`config.mk`:
```
export PLATFORM = ihp-sg13g2
export DESIGN_NAME = intercal_alu_sched
export DESIGN_NICKNAME = d
export VERILOG_FILES = /design/src/rtl/intercal_alu_sched.sv
export SDC_FILE = /design/constraint.sdc
export NUM_CORES = 1
export LEC_CHECK = 0
export BUFFER_PORTS_ARGS = -buffer_cell sg13g2_buf_2
export CAP_MARGIN = 20
export CORE_MARGIN = 35
export CORE_UTILIZATION = 45
export DETAILED_ROUTE_END_ITERATION = 8
export PLACE_DENSITY = 0.77
export SKIP_CTS_REPAIR_TIMING = 1
export SLEW_MARGIN = 10
export SYNTH_ARGS = -nofsm -noshare
export SYNTH_HDL_FRONTEND = slang
export SYNTH_SLANG_ARGS = --single-unit
export TNS_END_PERCENT = 5
```
`constraint.sdc`:
```
create_clock -name clk -period 1.1 [get_ports clk]
set_clock_uncertainty 0.05 [all_clocks]
set_input_delay 0.055 -clock clk [delete_from_list [all_inputs] [get_ports clk]]
set_output_delay 0.055 -clock clk [all_outputs]
set_load 0.02 [all_outputs]
```
`src/rtl/intercal_alu_sched.sv`:
```
// Round-robin scheduler sharing one external INTERCAL ALU between two requesters; INTERCAL_SCHED_CHAIN_EN feeds a requester's last result back as operand A.
// Latency: accept at edge N, rsp_valid from edge N+EXEC_CYCLES; one op per EXEC_CYCLES+2 cycles.
// Backpressure: cmd_ready only in IDLE; RESP holds result until the owner's rsp_ready.
module intercal_alu_sched #(
    parameter int EXEC_CYCLES = 1,
    parameter int CNT_W       = 16
) (
    input  logic             clk,
    input  logic             rst,
    input  logic [1:0]       cmd_valid,
    output logic [1:0]       cmd_ready,
    input  logic [7:0]       cmd_op,
    input  logic [63:0]      cmd_a,
    input  logic [63:0]      cmd_b,
    input  logic [1:0]       cmd_chain,
    output logic [1:0]       rsp_valid,
    input  logic [1:0]       rsp_ready,
    output logic [31:0]      rsp_data,
    output logic [3:0]       alu_op,
    output logic [31:0]      alu_a,
    output logic [31:0]      alu_b,
    input  logic [31:0]      alu_f,
    output logic             busy,
    output logic [CNT_W-1:0] done_cnt
);

    typedef enum logic [1:0] {
        IDLE = 2'd0,
        EXEC = 2'd1,
        RESP = 2'd2
    } state_t;

    localparam logic [3:0] CNT_INIT = 4'(EXEC_CYCLES - 1);

    state_t      state_q, state_d;
    logic        last_grant;
    logic        owner_q;
    logic [3:0]  op_q;
    logic [31:0] a_q, b_q;
    logic [3:0]  cnt_q;

    logic        grant;
    logic        accept;
    logic        rsp_hs;
    logic [3:0]  op_sel;
    logic [31:0] a_raw, a_sel, b_sel;

    // A tie goes to whoever did not win last time.
    always_comb begin
        grant = cmd_valid[1];
        if (cmd_valid == 2'b11) begin
            grant = ~last_grant;
        end
    end

    assign accept = (state_q == IDLE) && (|cmd_valid) && !rst;
    assign rsp_hs = (state_q == RESP) && rsp_ready[owner_q];

    assign op_sel = grant ? cmd_op[7:4]  : cmd_op[3:0];
    assign a_raw  = grant ? cmd_a[63:32] : cmd_a[31:0];
    assign b_sel  = grant ? cmd_b[63:32] : cmd_b[31:0];

`ifdef INTERCAL_SCHED_CHAIN_EN
    logic [31:0] last_result_0, last_result_1;

    always_ff @(posedge clk) begin
        if (rst) begin
            last_result_0 <= '0;
            last_result_1 <= '0;
        end else if (rsp_hs) begin
            if (owner_q) begin
                last_result_1 <= rsp_data;
            end else begin
                last_result_0 <= rsp_data;
            end
        end
    end

    assign a_sel = (grant ? cmd_chain[1] : cmd_chain[0]) ?
                   (grant ? last_result_1 : last_result_0) : a_raw;
`else
    logic unused_chain;
    assign unused_chain = ^cmd_chain;
    assign a_sel        = a_raw;
`endif

    always_comb begin
        state_d = state_q;
        case (state_q)
            IDLE: if (accept)         state_d = EXEC;
            EXEC: if (cnt_q == 4'd0)  state_d = RESP;
            RESP: if (rsp_hs)         state_d = IDLE;
            default:                  state_d = IDLE;
        endcase
    end

    always_comb begin
        cmd_ready = 2'b00;
        if (accept) begin
            cmd_ready = grant ? 2'b10 : 2'b01;
        end
    end

    always_comb begin
        rsp_valid = 2'b00;
        if (state_q == RESP) begin
            rsp_valid = owner_q ? 2'b10 : 2'b01;
        end
    end

    assign busy   = (state_q != IDLE);
    assign alu_op = op_q;
    assign alu_a  = a_q;
    assign alu_b  = b_q;

    // Operand registers are only rewritten on accept, so the ALU sees them
    // unchanged through EXEC and RESP.
    always_ff @(posedge clk) begin
        if (rst) begin
            state_q    <= IDLE;
            last_grant <= 1'b1;
            owner_q    <= 1'b0;
            op_q       <= '0;
            a_q        <= '0;
            b_q        <= '0;
            cnt_q      <= '0;
            rsp_data   <= '0;
            done_cnt   <= '0;
        end else begin
            state_q <= state_d;
            if (accept) begin
                op_q       <= op_sel;
                a_q        <= a_sel;
                b_q        <= b_sel;
                owner_q    <= grant;
                last_grant <= grant;
                cnt_q      <= CNT_INIT;
            end
            if (state_q == EXEC) begin
                if (cnt_q != 4'd0) begin
                    cnt_q <= cnt_q - 4'd1;
                end else begin
                    rsp_data <= alu_f;
                end
            end
            if (rsp_hs) begin
                done_cnt <= done_cnt + CNT_W'(1);
            end
        end
    end

endmodule
```
; Word-level counts from Yosys, hierarchy flattened
; Index checks and enable logic that the tools add are counted.
[classes]
n_addsub = 2
order_cmp = 1
n_eq_ne = 6
muxes = 17
bitwise = 2
n_reduce_logical = 11
[ops]
columns = operator, n
row1 = 2-to-1 mux 32 bit, 2
row2 = adder 16 x 1 -> 16 bit (second input constant), 1
row3 = 2-to-1 mux 4 bit, 4
row4 = 2-to-1 mux 2 bit, 7
row5 = != test 2 bit (second input constant), 3
row6 = case mux 2 bit (3 select lines), 1
row7 = == test 2 bit (second input constant), 2
row8 = zero test 4 bit, 1
row9 = nonzero test 4 bit, 1
row10 = subtractor 4 x 1 -> 4 bit (second input constant), 1
row11 = logical AND 1 bit, 3
row12 = 2-to-1 mux 1 bit, 3
row13 = AND reduction 3 bit, 1
row14 = == test 2 x 1 -> 1 bit (second input constant), 1
row15 = zero test 2 bit, 1
row16 = < comparator 1 x 2 -> 1 bit (second input constant), 1
row17 = NOT 1 bit, 2
row18 = AND reduction 2 bit, 1
row19 = nonzero test 2 bit, 1
row20 = OR reduction 2 bit, 1
row21 = zero test 1 bit, 1
[word_totals]
reg_bits = 124
in_bits = 176
output_inout_bits = 121
elab_cells = 48

; Depth between registers and ports, before layout
; Gate-level depths: netlist of the first run.
[depth]
ltp_word = 6
mapped_depth = 7
depth_no_buf = 4

; Worst setup path after synthesis of the first run
; OpenSTA, ideal clock, no wires.
[synth_path]
path_type = register to register
from = register done_cnt[3]
to = register done_cnt[14]
setup_ps = 122
t_arrival_ps = 1004
t_required_ps = 928
setup_slack_ps = -75
stages_incl_launch_ff = 6
path_buffers = 1
period_less_slack_ps = 1175
path_cell_list = dfrbpq_1 -> and4_2 -> nand4_1 -> buf_4 -> nor4_2 -> mux2_1
[synth_between]
elab_chain_len = 1
[synth_rtl]
columns = element, line_no
row1 = "start, declared", 24  ; output logic [CNT_W-1:0] done_cnt
row2 = "start signal, assigned", 147  ; done_cnt <= done_cnt + CNT_W'(1);
row3 = adder 16 x 1 -> 16 bit, 147
; No other way between the ends.
; A chain may end at the register's enable or synchronous reset.

; Worst setup path in the final report of the first run
[layout_path]
from = register state_q[0]
to = output cmd_ready[0]
[layout_between]
elab_chain_len = 4
[layout_rtl]
columns = element, line_no
row1 = "start, declared", 35  ; state_t state_q, state_d;
row2 = "start signal, assigned", 130  ; state_q <= state_d;
row3 = zero test 2 bit, 56  ; assign accept = (state_q == IDLE) && (|cmd_valid) && !rst;
row4 = logical AND 1 bit (2 in a row), 56
row5 = 2-to-1 mux 2 bit, 99  ; if (accept) begin
row6 = "end, declared", 11  ; output logic [1:0] cmd_ready,
; No other way between the ends.

==> results of run 1 <==
==> metal layers <==
layer	track usage, %	vias up	wire [µm]
Metal2	22.47	4335	26510
Metal3	12.74	620	18630
Metal1	-	4132	-
Metal4	0.2743	4	6747
Metal5	0	-	11
==> final cells by class <==
class,instances,area (µm²),share of cell area (%)
Timing Repair Buffer,617,7087,32.86
Sequential cell,124,6087,28.22
Multi-Input combinational cell,543,5548,25.72
Clock buffer,50,1511,7.007
Tie cell,124,899.9,4.172
Inverter,76,413.7,1.918
Clock inverter,4,21.77,0.1009
==> worst paths after layout <==
check / end / depth (start not counted) / startpoint / slack [ps]
worst max register to register: rsp_data[16]$_SDFFE_PP0P_ / 8 / state_q[0]$_SDFFE_PP0P_ / -130
worst max-delay path: cmd_ready[0] / 6 / state_q[0]$_SDFFE_PP0P_ / -250
worst min-delay path: cnt_q[0]$_SDFF_PP0_ / 3 / rst / -20
worst min register to register: rsp_data[9]$_SDFFE_PP0P_ / 2 / rsp_data[9]$_SDFFE_PP0P_ / 250
==> report_power, final <==
part	internal, mW	switching [mW]
combinational	1.41	1.51
sequential	6.62	0.152
clock	4.33	1.82
total	12.4	3.49
==> stage by stage <==
stage / total power, mW / cells / hold slack, ps / TNS (ps) / util, %
6_report: 15.85 / 1538 / -22.81 / -1623 / 80.13
2_1_floorplan: 7.963 / 942 / 110.8 / -43.06 / -
3_3_place_gp: 8.941 / 1308 / 171.3 / -47.01 / 62.09
5_1_grt: 16.32 / 1538 / -20.14 / -8774 / 80.13
3_5_place_dp: 8.990 / 1309 / 179.5 / -213.3 / 62.12
4_1_cts: 15.04 / 1363 / -222.9 / -899.3 / 67.81
==> critical path: stages (launching register included) <==
cell	delay [ps]
dfrbpq_2	180
or2_1	120
or2_1	150
buf_8	100
buf_8	80
nor3_2	100
buf_2	140
==> cell families (layout without fill, tap and decap cells) <==
logic type      Yosys count  count (layout)  share of synthesized area, %
simple gates            410             410                         31.02
xor+xnor                  4               4                        0.4695
mux                       7               7                         1.042
flops                   124             124                         49.12
buf+inv                 151             747                         9.316
other cells               1             124                       0.05869
compound gates          122             122                         8.979
==> registers in the layout (all words and copies together), names as in the netlist <==
name,flops
rsp_data,32
owner_q,1
cnt_q,4
alu_a,32
alu_b,32
last_grant,1
done_cnt,16
state_q,2
alu_op,4
==> layout by cell type, fill, tap and decap left out, types with 2 or more instances in the layout <==
cell type / instances
dfrbpq_1: 117
buf_1: 86
nor2_1: 85
nand4_1: 4
buf_8: 59
buf_16: 16
buf_2: 329
or3_1: 3
tiehi: 124
xnor2_1: 2
or2_1: 3
nand2_1: 44
o21ai_1: 9
a21oi_2: 4
a21oi_1: 108
buf_4: 10
inv_1: 80
nor3_1: 87
dlygate4sd3_1: 167
mux2_1: 6
xor2_1: 2
and4_2: 2
nand3b_1: 4
nand2b_1: 33
nor4_2: 3
nand3_1: 4
dfrbpq_2: 7
and2_1: 4
nor2b_1: 7
nor3_2: 55
and3_1: 68
==> results.txt, run 1 <==
routed length per instance: 33.74 µm
post-synthesis to final-layout area growth: 74.41%
Worst Hold Margin: -22.81 ps
port bufs: 294
post-synthesis area per instance: 15.10 µm²
final antenna diode count: 0
number of instances in the synthesized netlist: 819
vias in the first global route: 7118
CTS Buffer Depth: 3
wire length of the first global-routing pass: 53000 µm
Die X-Extent: 235.8 µm
fill count: 901
Hold Vio Cnt, Final: 5
Die H: 235.8 µm
Total GRT Usage: 8.607%
share of the yosys chip area belonging to registers: 49.12%
most area-hungry cell type in the Yosys netlist: dfrbpq_1
area after detailed placement: 16720 µm²
H-tree levels: 5
max-slew violation count: 0
maximum vdd ir drop: 0.007061 V
most instantiated flip-flop cell in the synthesis netlist: dfrbpq_1
final-stage net count: 1711
insertion delay of the later-clocked pin in the worst-skew pair: 370 ps
pwr/cell area: 734.8 nW/µm²
clock buffers created by TritonCTS: 49
clock transition time at the flip-flop clock pins of the worst setup and hold paths: 30 ps
number of nets with antenna violations after routing: 0
number of DRC violations after detailed routing: 0
floorplan die area: 55590 µm²
cell at the root of the clock tree: buf_8
share of the cycle needed by the critical path after routing: 122.3%
FF+latch count, synth: 124
clock tree from TritonCTS: done
setup repair after global routing missed its margin: true
Worst Path Class, Setup: reg2out
number of distinct library cells after synthesis: 34
max-fanout violation count: 1
antenna violations before repair: 0
final cell area excluding filler cells: 21570 µm²
share of post-route cells with drive strength above 1: 31.79%
synthesis warning total: 1
sort of element at the end of the critical path: output port
Post-Place Setup Slack: -32.16 ps
outcome: finished with violations
static power due to leakage: 576.7 nW
dominant cell by count in the synthesized netlist: nor3_1
first-pass detailed-route iteration total: 5
most instantiated cells after synthesis: nor3_1 (141), dfrbpq_1 (124), a21oi_1 (112)
num tapcells: 0
Core Rows: 43
startpoint types: flop
initial core utilization: 45.95%
max capacitance violation total: 0
Crit path arrival time: 1240 ps
post-layout min period: 1345 ps
Data required, critical path: 1000 ps
RePlAce Congestion: 0.5813
placeable core region: 26920 µm²
slew at the pin with the worst max-slew slack: 180.5 ps
pin count of the biggest net entering global routing: 17
IO Pins: 297
violated checks: hold timing, fanout limit, setup timing
leading cell types by total area after synthesis: dfrbpq_1 (49%), nor3_1 (10%), a21oi_1 (8.2%), and3_1 (7.0%), nor2_1 (5.0%)
drt via density: 5.911
total standard cell area after synthesis: 12370 µm²
area share of the largest cell type after synthesis: 49.12%
Final Routed Wirelength: 51890 µm
DR iter-0 viols: 857
endpoints failing setup: 37
largest fanout on the critical path: 5
GR Overflow Total: 0
max_slew headroom: 92.80%
FMAX: 743.3 MHz
final worst-path setup slack: -245.4 ps
Tightest Hold Check Type: in2reg
HPWL Detailed: 31320 µm
number of sinks on the clock net: 124
via count: 9091
Note: power is estimated with default switching activity, not from simulation.
==> run 2: changes to the inputs <==
--- a/config.mk
+++ b/config.mk
@@ -5,12 +5,13 @@
 export SDC_FILE = /design/constraint.sdc
 export NUM_CORES = 1
 export LEC_CHECK = 0
+export ABC_AREA = 1
 export BUFFER_PORTS_ARGS = -buffer_cell sg13g2_buf_2
 export CAP_MARGIN = 20
 export CORE_MARGIN = 35
-export CORE_UTILIZATION = 45
+export CORE_UTILIZATION = 43
 export DETAILED_ROUTE_END_ITERATION = 8
-export PLACE_DENSITY = 0.77
+export PLACE_DENSITY = 0.78
 export SKIP_CTS_REPAIR_TIMING = 1
 export SLEW_MARGIN = 10
 export SYNTH_ARGS = -nofsm -noshare
==> results.txt, run 2 <==
outcome: finished with violations
violated checks: hold timing, fanout limit, setup timing
total Metal3 wirelength after detailed routing: 17350 µm
leading cell types in the layout, fill and taps excluded: buf_2 (316), dlygate4sd3_1 (169), tiehi (124)
final sum of negative setup slack: -13830 ps
initial core utilization: 44.42%
Final Routed Wirelength: 48250 µm
max_slew headroom: 92.12%
commonest non-fill, non-tap cell in the layout: buf_2
number of nets with antenna violations after routing: 0
dominant combinational cell family by area after synthesis: compound AO/OA/AOI/OAI gates
post-synthesis xor/xnor area fraction: 0%
FF+latch count, synth: 124
number of sinks on the clock net: 124
Tightest Hold Check Type: in2reg
switching pwr: 2.990 mW
most area-hungry cell type in the Yosys netlist: dfrbpq_1
hold path cells: 4
Data required, critical path: 1000 ps
total standard cell area after synthesis: 9932 µm²
clock transition time at the flip-flop clock pins of the worst setup and hold paths: 20 ps
sort of element at the end of the critical path: output port
max capacitance violation total: 0
static power due to leakage: 429.4 nW
share of the yosys chip area belonging to registers: 61.18%
share of the core filled with cells in the final layout: 86.31%
clock buffers created by TritonCTS: 49
Int Pwr: 11.81 mW
Clock Power Share: 42.1%
worst reg-to-reg path cell count: 11
share of the cycle needed by the critical path after routing: 131.8%
Die H: 222.0 µm
area share of the largest cell type after synthesis: 61.18%
number of DRC violations after detailed routing: 0
final-stage net count: 1479
wire length of the first global-routing pass: 47100 µm
Worst Hold Margin: -62.35 ps
fraction of the mapped netlist area in compound gates: 20.75%
Metal4 wire length: 5922 µm
H-tree levels: 5
drt via density: 6.002
Crit path arrival time: 1340 ps
most instantiated flip-flop cell in the synthesis netlist: dfrbpq_1
dominant cell by count in the synthesized netlist: dfrbpq_1
Placed Cells incl. Taps: 1071
Core Rows: 39
most instantiated cells after synthesis: dfrbpq_1 (124), a21oi_1 (104), nand2_1 (80)
cell at the root of the clock tree: buf_8
post-synthesis area per instance: 17.18 µm²
synthesis warning total: 1
number of standard cells in the final layout excluding fillers: 1306
simple logic cell fraction of the synthesized area: 11.90%
pwr/cell area: 767.1 nW/µm²
routed length per instance: 36.95 µm
switching part of the total: 20.20%
area after detailed placement: 14430 µm²
antenna violations before repair: 0
fill count: 649
RePlAce Congestion: 0.6008
maximum vdd ir drop: 0.004964 V
floorplan die area: 49280 µm²
first-pass detailed-route iteration total: 5
number of distinct library cells after synthesis: 24
via count: 7838
Worst Path Class, Setup: reg2out
post-synthesis mux area share: 0%
Hold Vio Cnt, Final: 1
share of power burned in combinational logic: 13.4%
IO Pins: 297
insertion delay of the later-clocked pin in the worst-skew pair: 370 ps
clock tree from TritonCTS: done
GR Overflow Total: 0
Total GRT Usage: 8.917%
slew at the pin with the worst max-slew slack: 197.5 ps
share of post-route cells with drive strength above 1: 35.22%
final worst-path setup slack: -349.6 ps
final cell area excluding filler cells: 19300 µm²
setup repair after global routing missed its margin: true
post-synthesis to final-layout area growth: 94.32%
vias in the first global route: 6003
max-fanout violation count: 1
num tapcells: 0
max-slew violation count: 0
Die X-Extent: 222.0 µm
HPWL Detailed: 28290 µm
post-route Metal2 wirelength: 24870 µm
DR iter-0 viols: 870
part of the power in registers: 44.6%
largest fanout on the critical path: 8
CTS Buffer Depth: 3
endpoints failing setup: 96
pin count of the biggest net entering global routing: 17
leading cell types by total area after synthesis: dfrbpq_1 (61%), a21oi_1 (9.5%), a22oi_1 (7.2%), nand2_1 (5.8%), o21ai_1 (3.5%)
post-layout min period: 1450 ps
final antenna diode count: 0
startpoint types: flop
port bufs: 294
number of instances in the synthesized netlist: 578
FMAX: 689.8 MHz
placeable core region: 22360 µm²
[run 2: power groups by stage]
stage	combinational, mW	sequential [mW]	clock, mW
after floorplan	0.417	6.76	0
after global placement	1.31	6.61	0
after detailed placement	1.33	6.62	0
final	1.98	6.60	6.23
after CTS	1.35	6.58	6.07
after global routing	2.09	6.61	6.43
[run 2: area by class of cell]
cell class	instances	area, µm²	share of cell area (%)
Tie cell	124	899.9	4.663
Clock buffer	50	1511	7.831
Multi-Input combinational cell	359	3426	17.75
Sequential cell	124	6078	31.49
Timing Repair Buffer	593	7063	36.60
Clock inverter	4	21.77	0.1128
Inverter	52	299.4	1.551
[run 2: logic make-up after synthesis]
| family | after synthesis |
|---|---|
| AOI/OAI and AO/OA | 212 |
| and+or+nand+nor | 147 |
| DFF | 124 |
| buffers and inverters | 94 |
| other | 1 |
[run 2: worst paths after layout]
check	slack (ps)	to	startpoint
worst max register to register	-320	done_cnt[15]$_SDFFE_PP0P_	state_q[1]$_SDFFE_PP0P_
worst max-delay path	-350	cmd_ready[1]	state_q[1]$_SDFFE_PP0P_
worst min-delay path	-60	cnt_q[3]$_SDFF_PP0_	rst
worst min register to register	240	rsp_data[24]$_SDFFE_PP0P_	rsp_data[24]$_SDFFE_PP0P_
[run 2: through the flow]
stage | power [mW] | setup WS, ps
6_report | 14.81 | -349.6
3_3_place_gp | 7.916 | -232.7
2_1_floorplan | 7.173 | -374.7
4_1_cts | 13.99 | -504.0
3_5_place_dp | 7.950 | -284.0
5_1_grt | 15.13 | -446.6
[run 2: worst max-delay path, cell delays in order, from the launching register on]
cell      delay [ps]
dfrbpq_2         200
nor2_2            70
o21ai_1           90
nor2_2            90
inv_2             50
buf_2             90
nor2_2            60
buf_8             90
buf_8             80
buf_8             80
buf_8             80
[run 2: routing by layer]
layer	global-route usage, %	up-vias	part of all wire (%)
Metal1	-	3433	-
Metal2	23.35	3734	52
Metal3	13.29	655	36
Metal4	0.09735	16	12
Metal5	0	-	0.23
==> run 3: changes to the inputs <==
--- a/config.mk
+++ b/config.mk
@@ -6,12 +6,11 @@
 export NUM_CORES = 1
 export LEC_CHECK = 0
 export ABC_AREA = 1
-export BUFFER_PORTS_ARGS = -buffer_cell sg13g2_buf_2
 export CAP_MARGIN = 20
 export CORE_MARGIN = 35
-export CORE_UTILIZATION = 43
+export CORE_UTILIZATION = 45
 export DETAILED_ROUTE_END_ITERATION = 8
-export PLACE_DENSITY = 0.78
+export DONT_BUFFER_PORTS = 1
 export SKIP_CTS_REPAIR_TIMING = 1
 export SLEW_MARGIN = 10
 export SYNTH_ARGS = -nofsm -noshare
==> constraint.sdc (replaced) <==
create_clock -name clk -period 1.1 [get_ports clk]
set_clock_uncertainty 0.05 [all_clocks]
set_input_delay 0.165 -clock clk [delete_from_list [all_inputs] [get_ports clk]]
set_output_delay 0.165 -clock clk [all_outputs]
set_load 0.02 [all_outputs]
==> results.txt, run 3 (synthesis gave the netlist of run 2 again) <==
outcome: finished with violations
violated checks: hold timing, fanout limit, setup timing
maximum vdd ir drop: 0.02266 V
Total GRT Usage: 8.111%
drt via density: 5.984
post-synthesis to final-layout area growth: 51.63%
share of the cycle needed by the critical path after routing: 136.3%
capture point of the worst reg-to-reg path: done_cnt[15]$_SDFFE_PP0P_
HPWL Detailed: 25230 µm
DR iter-0 viols: 580
antenna violations before repair: 0
last element of the critical path: cmd_ready[0]
startpoint of the lowest-slack hold path: rst
pwr/cell area: 919.7 nW/µm²
number of DRC violations after detailed routing: 0
RePlAce Congestion: 0.6356
first-pass detailed-route iteration total: 5
Metal4 wire length: 1732 µm
footprint of the multi-input gates: 3290 µm²
crit path launch: state_q[1]$_SDFFE_PP0P_
floorplan die area: 47770 µm²
final antenna diode count: 0
vias in the first global route: 4805
Hold Vio Cnt, Final: 87
static power due to leakage: 534.4 nW
final sum of negative setup slack: -15160 ps
clock buffers created by TritonCTS: 49
source of the worst register-to-register timing path: owner_q$_SDFFE_PP0P_
routed length per instance: 37.35 µm
Worst Path Class, Setup: reg2out
placeable core region: 21300 µm²
final-stage net count: 1102
CTS Buffer Depth: 3
max-slew violation count: 0
initial core utilization: 46.62%
wire length of the first global-routing pass: 41280 µm
pin count of the biggest net entering global routing: 90
Die H: 218.6 µm
number of sinks on the clock net: 124
post-route Metal2 wirelength: 17490 µm
leading cell types in the layout, fill and taps excluded: tiehi (124), dfrbpq_1 (121), a21oi_1 (102)
Worst Hold Margin: -189.1 ps
share of post-route cells with drive strength above 1: 14.95%
clock transition time at the flip-flop clock pins of the worst setup and hold paths: 30 ps
H-tree levels: 5
Tightest Hold Check Type: in2reg
setup repair after global routing missed its margin: true
sort of element at the end of the critical path: output port
max_slew headroom: 92.59%
via count: 5565
Data required, critical path: 880 ps
insertion delay of the later-clocked pin in the worst-skew pair: 370 ps
Final Routed Wirelength: 34740 µm
final worst-path setup slack: -399.3 ps
FMAX: 667.0 MHz
IO Pins: 297
Crit path arrival time: 1280 ps
fill count: 895
Core Rows: 38
register-to-register path setup slack: -350 ps
port bufs: 0
total Metal3 wirelength after detailed routing: 15520 µm
largest fanout on the critical path: 8
clock tree from TritonCTS: done
commonest non-fill, non-tap cell in the layout: tiehi
Seq. cell area: 6080 µm²
number of nets with antenna violations after routing: 0
Die X-Extent: 218.6 µm
post-layout min period: 1499 ps
num tapcells: 0
cell at the root of the clock tree: buf_8
highest signal layer in the routed design: Metal4
max-fanout violation count: 1
worst reg-to-reg path cell count: 11
GR Overflow Total: 0
slew at the pin with the worst max-slew slack: 185.8 ps
max capacitance violation total: 0
endpoints failing setup: 91
startpoint types: flop
-- run 3: cell types whose count changed in the layout (fill, tap and decap cells not counted), moves of 5 or more --
cell / before / now
a21oi_1: 92 / 102
a21oi_2: 12 / 2
buf_2: 316 / 23
dlygate4sd3_1: 169 / 91
nand2_1: 65 / 77
nand2_2: 17 / 5
nor3_1: 8 / 13
nor3_2: 8 / 3
-- run 3: final cells by class --
type	instances	area share [%]
flip-flops and latches	124	40.37
multi-input cells	359	21.84
repair buffers	216	19.61
clock buffers	51	10.08
tie cells	124	5.976
inverters	52	1.964
clock inverters	4	0.1446
-- run 3: metal layers --
metal	vias to the layer above	global-route usage [%]
Metal2	2620	18.88
Metal4	0	0.2060
Metal5	-	0
Metal1	2678	-
Metal3	267	13.85
-- run 3: stage by stage --
| step | total power, mW | util (%) | instance area, µm² | cells | setup WS (ps) |
|---|---|---|---|---|---|
| 5_1_grt | 14.22 | 70.69 | 15060 | 930 | -498.3 |
| 3_3_place_gp | 7.459 | 54.47 | 11600 | 774 | -296.2 |
| 6_report | 13.85 | 70.69 | 15060 | 930 | -399.3 |
| 2_1_floorplan | 7.173 | - | 10830 | 701 | -374.7 |
| 4_1_cts | 13.53 | 61.70 | 13150 | 829 | -579.7 |
| 3_5_place_dp | 7.481 | 54.47 | 11600 | 774 | -394.0 |
-- run 3: report_power, final --
part,internal [mW],switching [mW]
Combinational,0.519,0.470
Sequential,6.48,0.332
Clock,4.33,1.71
-- run 3: worst min path at each step --
stage | to | slack (ps) | cells past startpoint
3_3_place_gp | alu_b[14]$_SDFFE_PP0P_ | 210 | 1
3_5_place_dp | alu_b[12]$_SDFFE_PP0P_ | 220 | 1
6_report | alu_b[8]$_SDFFE_PP0P_ | -190 | 1
2_1_floorplan | alu_a[0]$_SDFFE_PP0P_ | 230 | 2
5_1_grt | alu_b[12]$_SDFFE_PP0P_ | -160 | 1
4_1_cts | alu_b[12]$_SDFFE_PP0P_ | -170 | 1
-- run 3: worst max-delay path: stages, from the launching register on --
cell,delay [ps]
dfrbpq_2,190
buf_2,90
nor2_2,70
o21ai_1,100
nor2_2,90
inv_2,50
nor2b_2,90
buf_4,140
buf_8,100
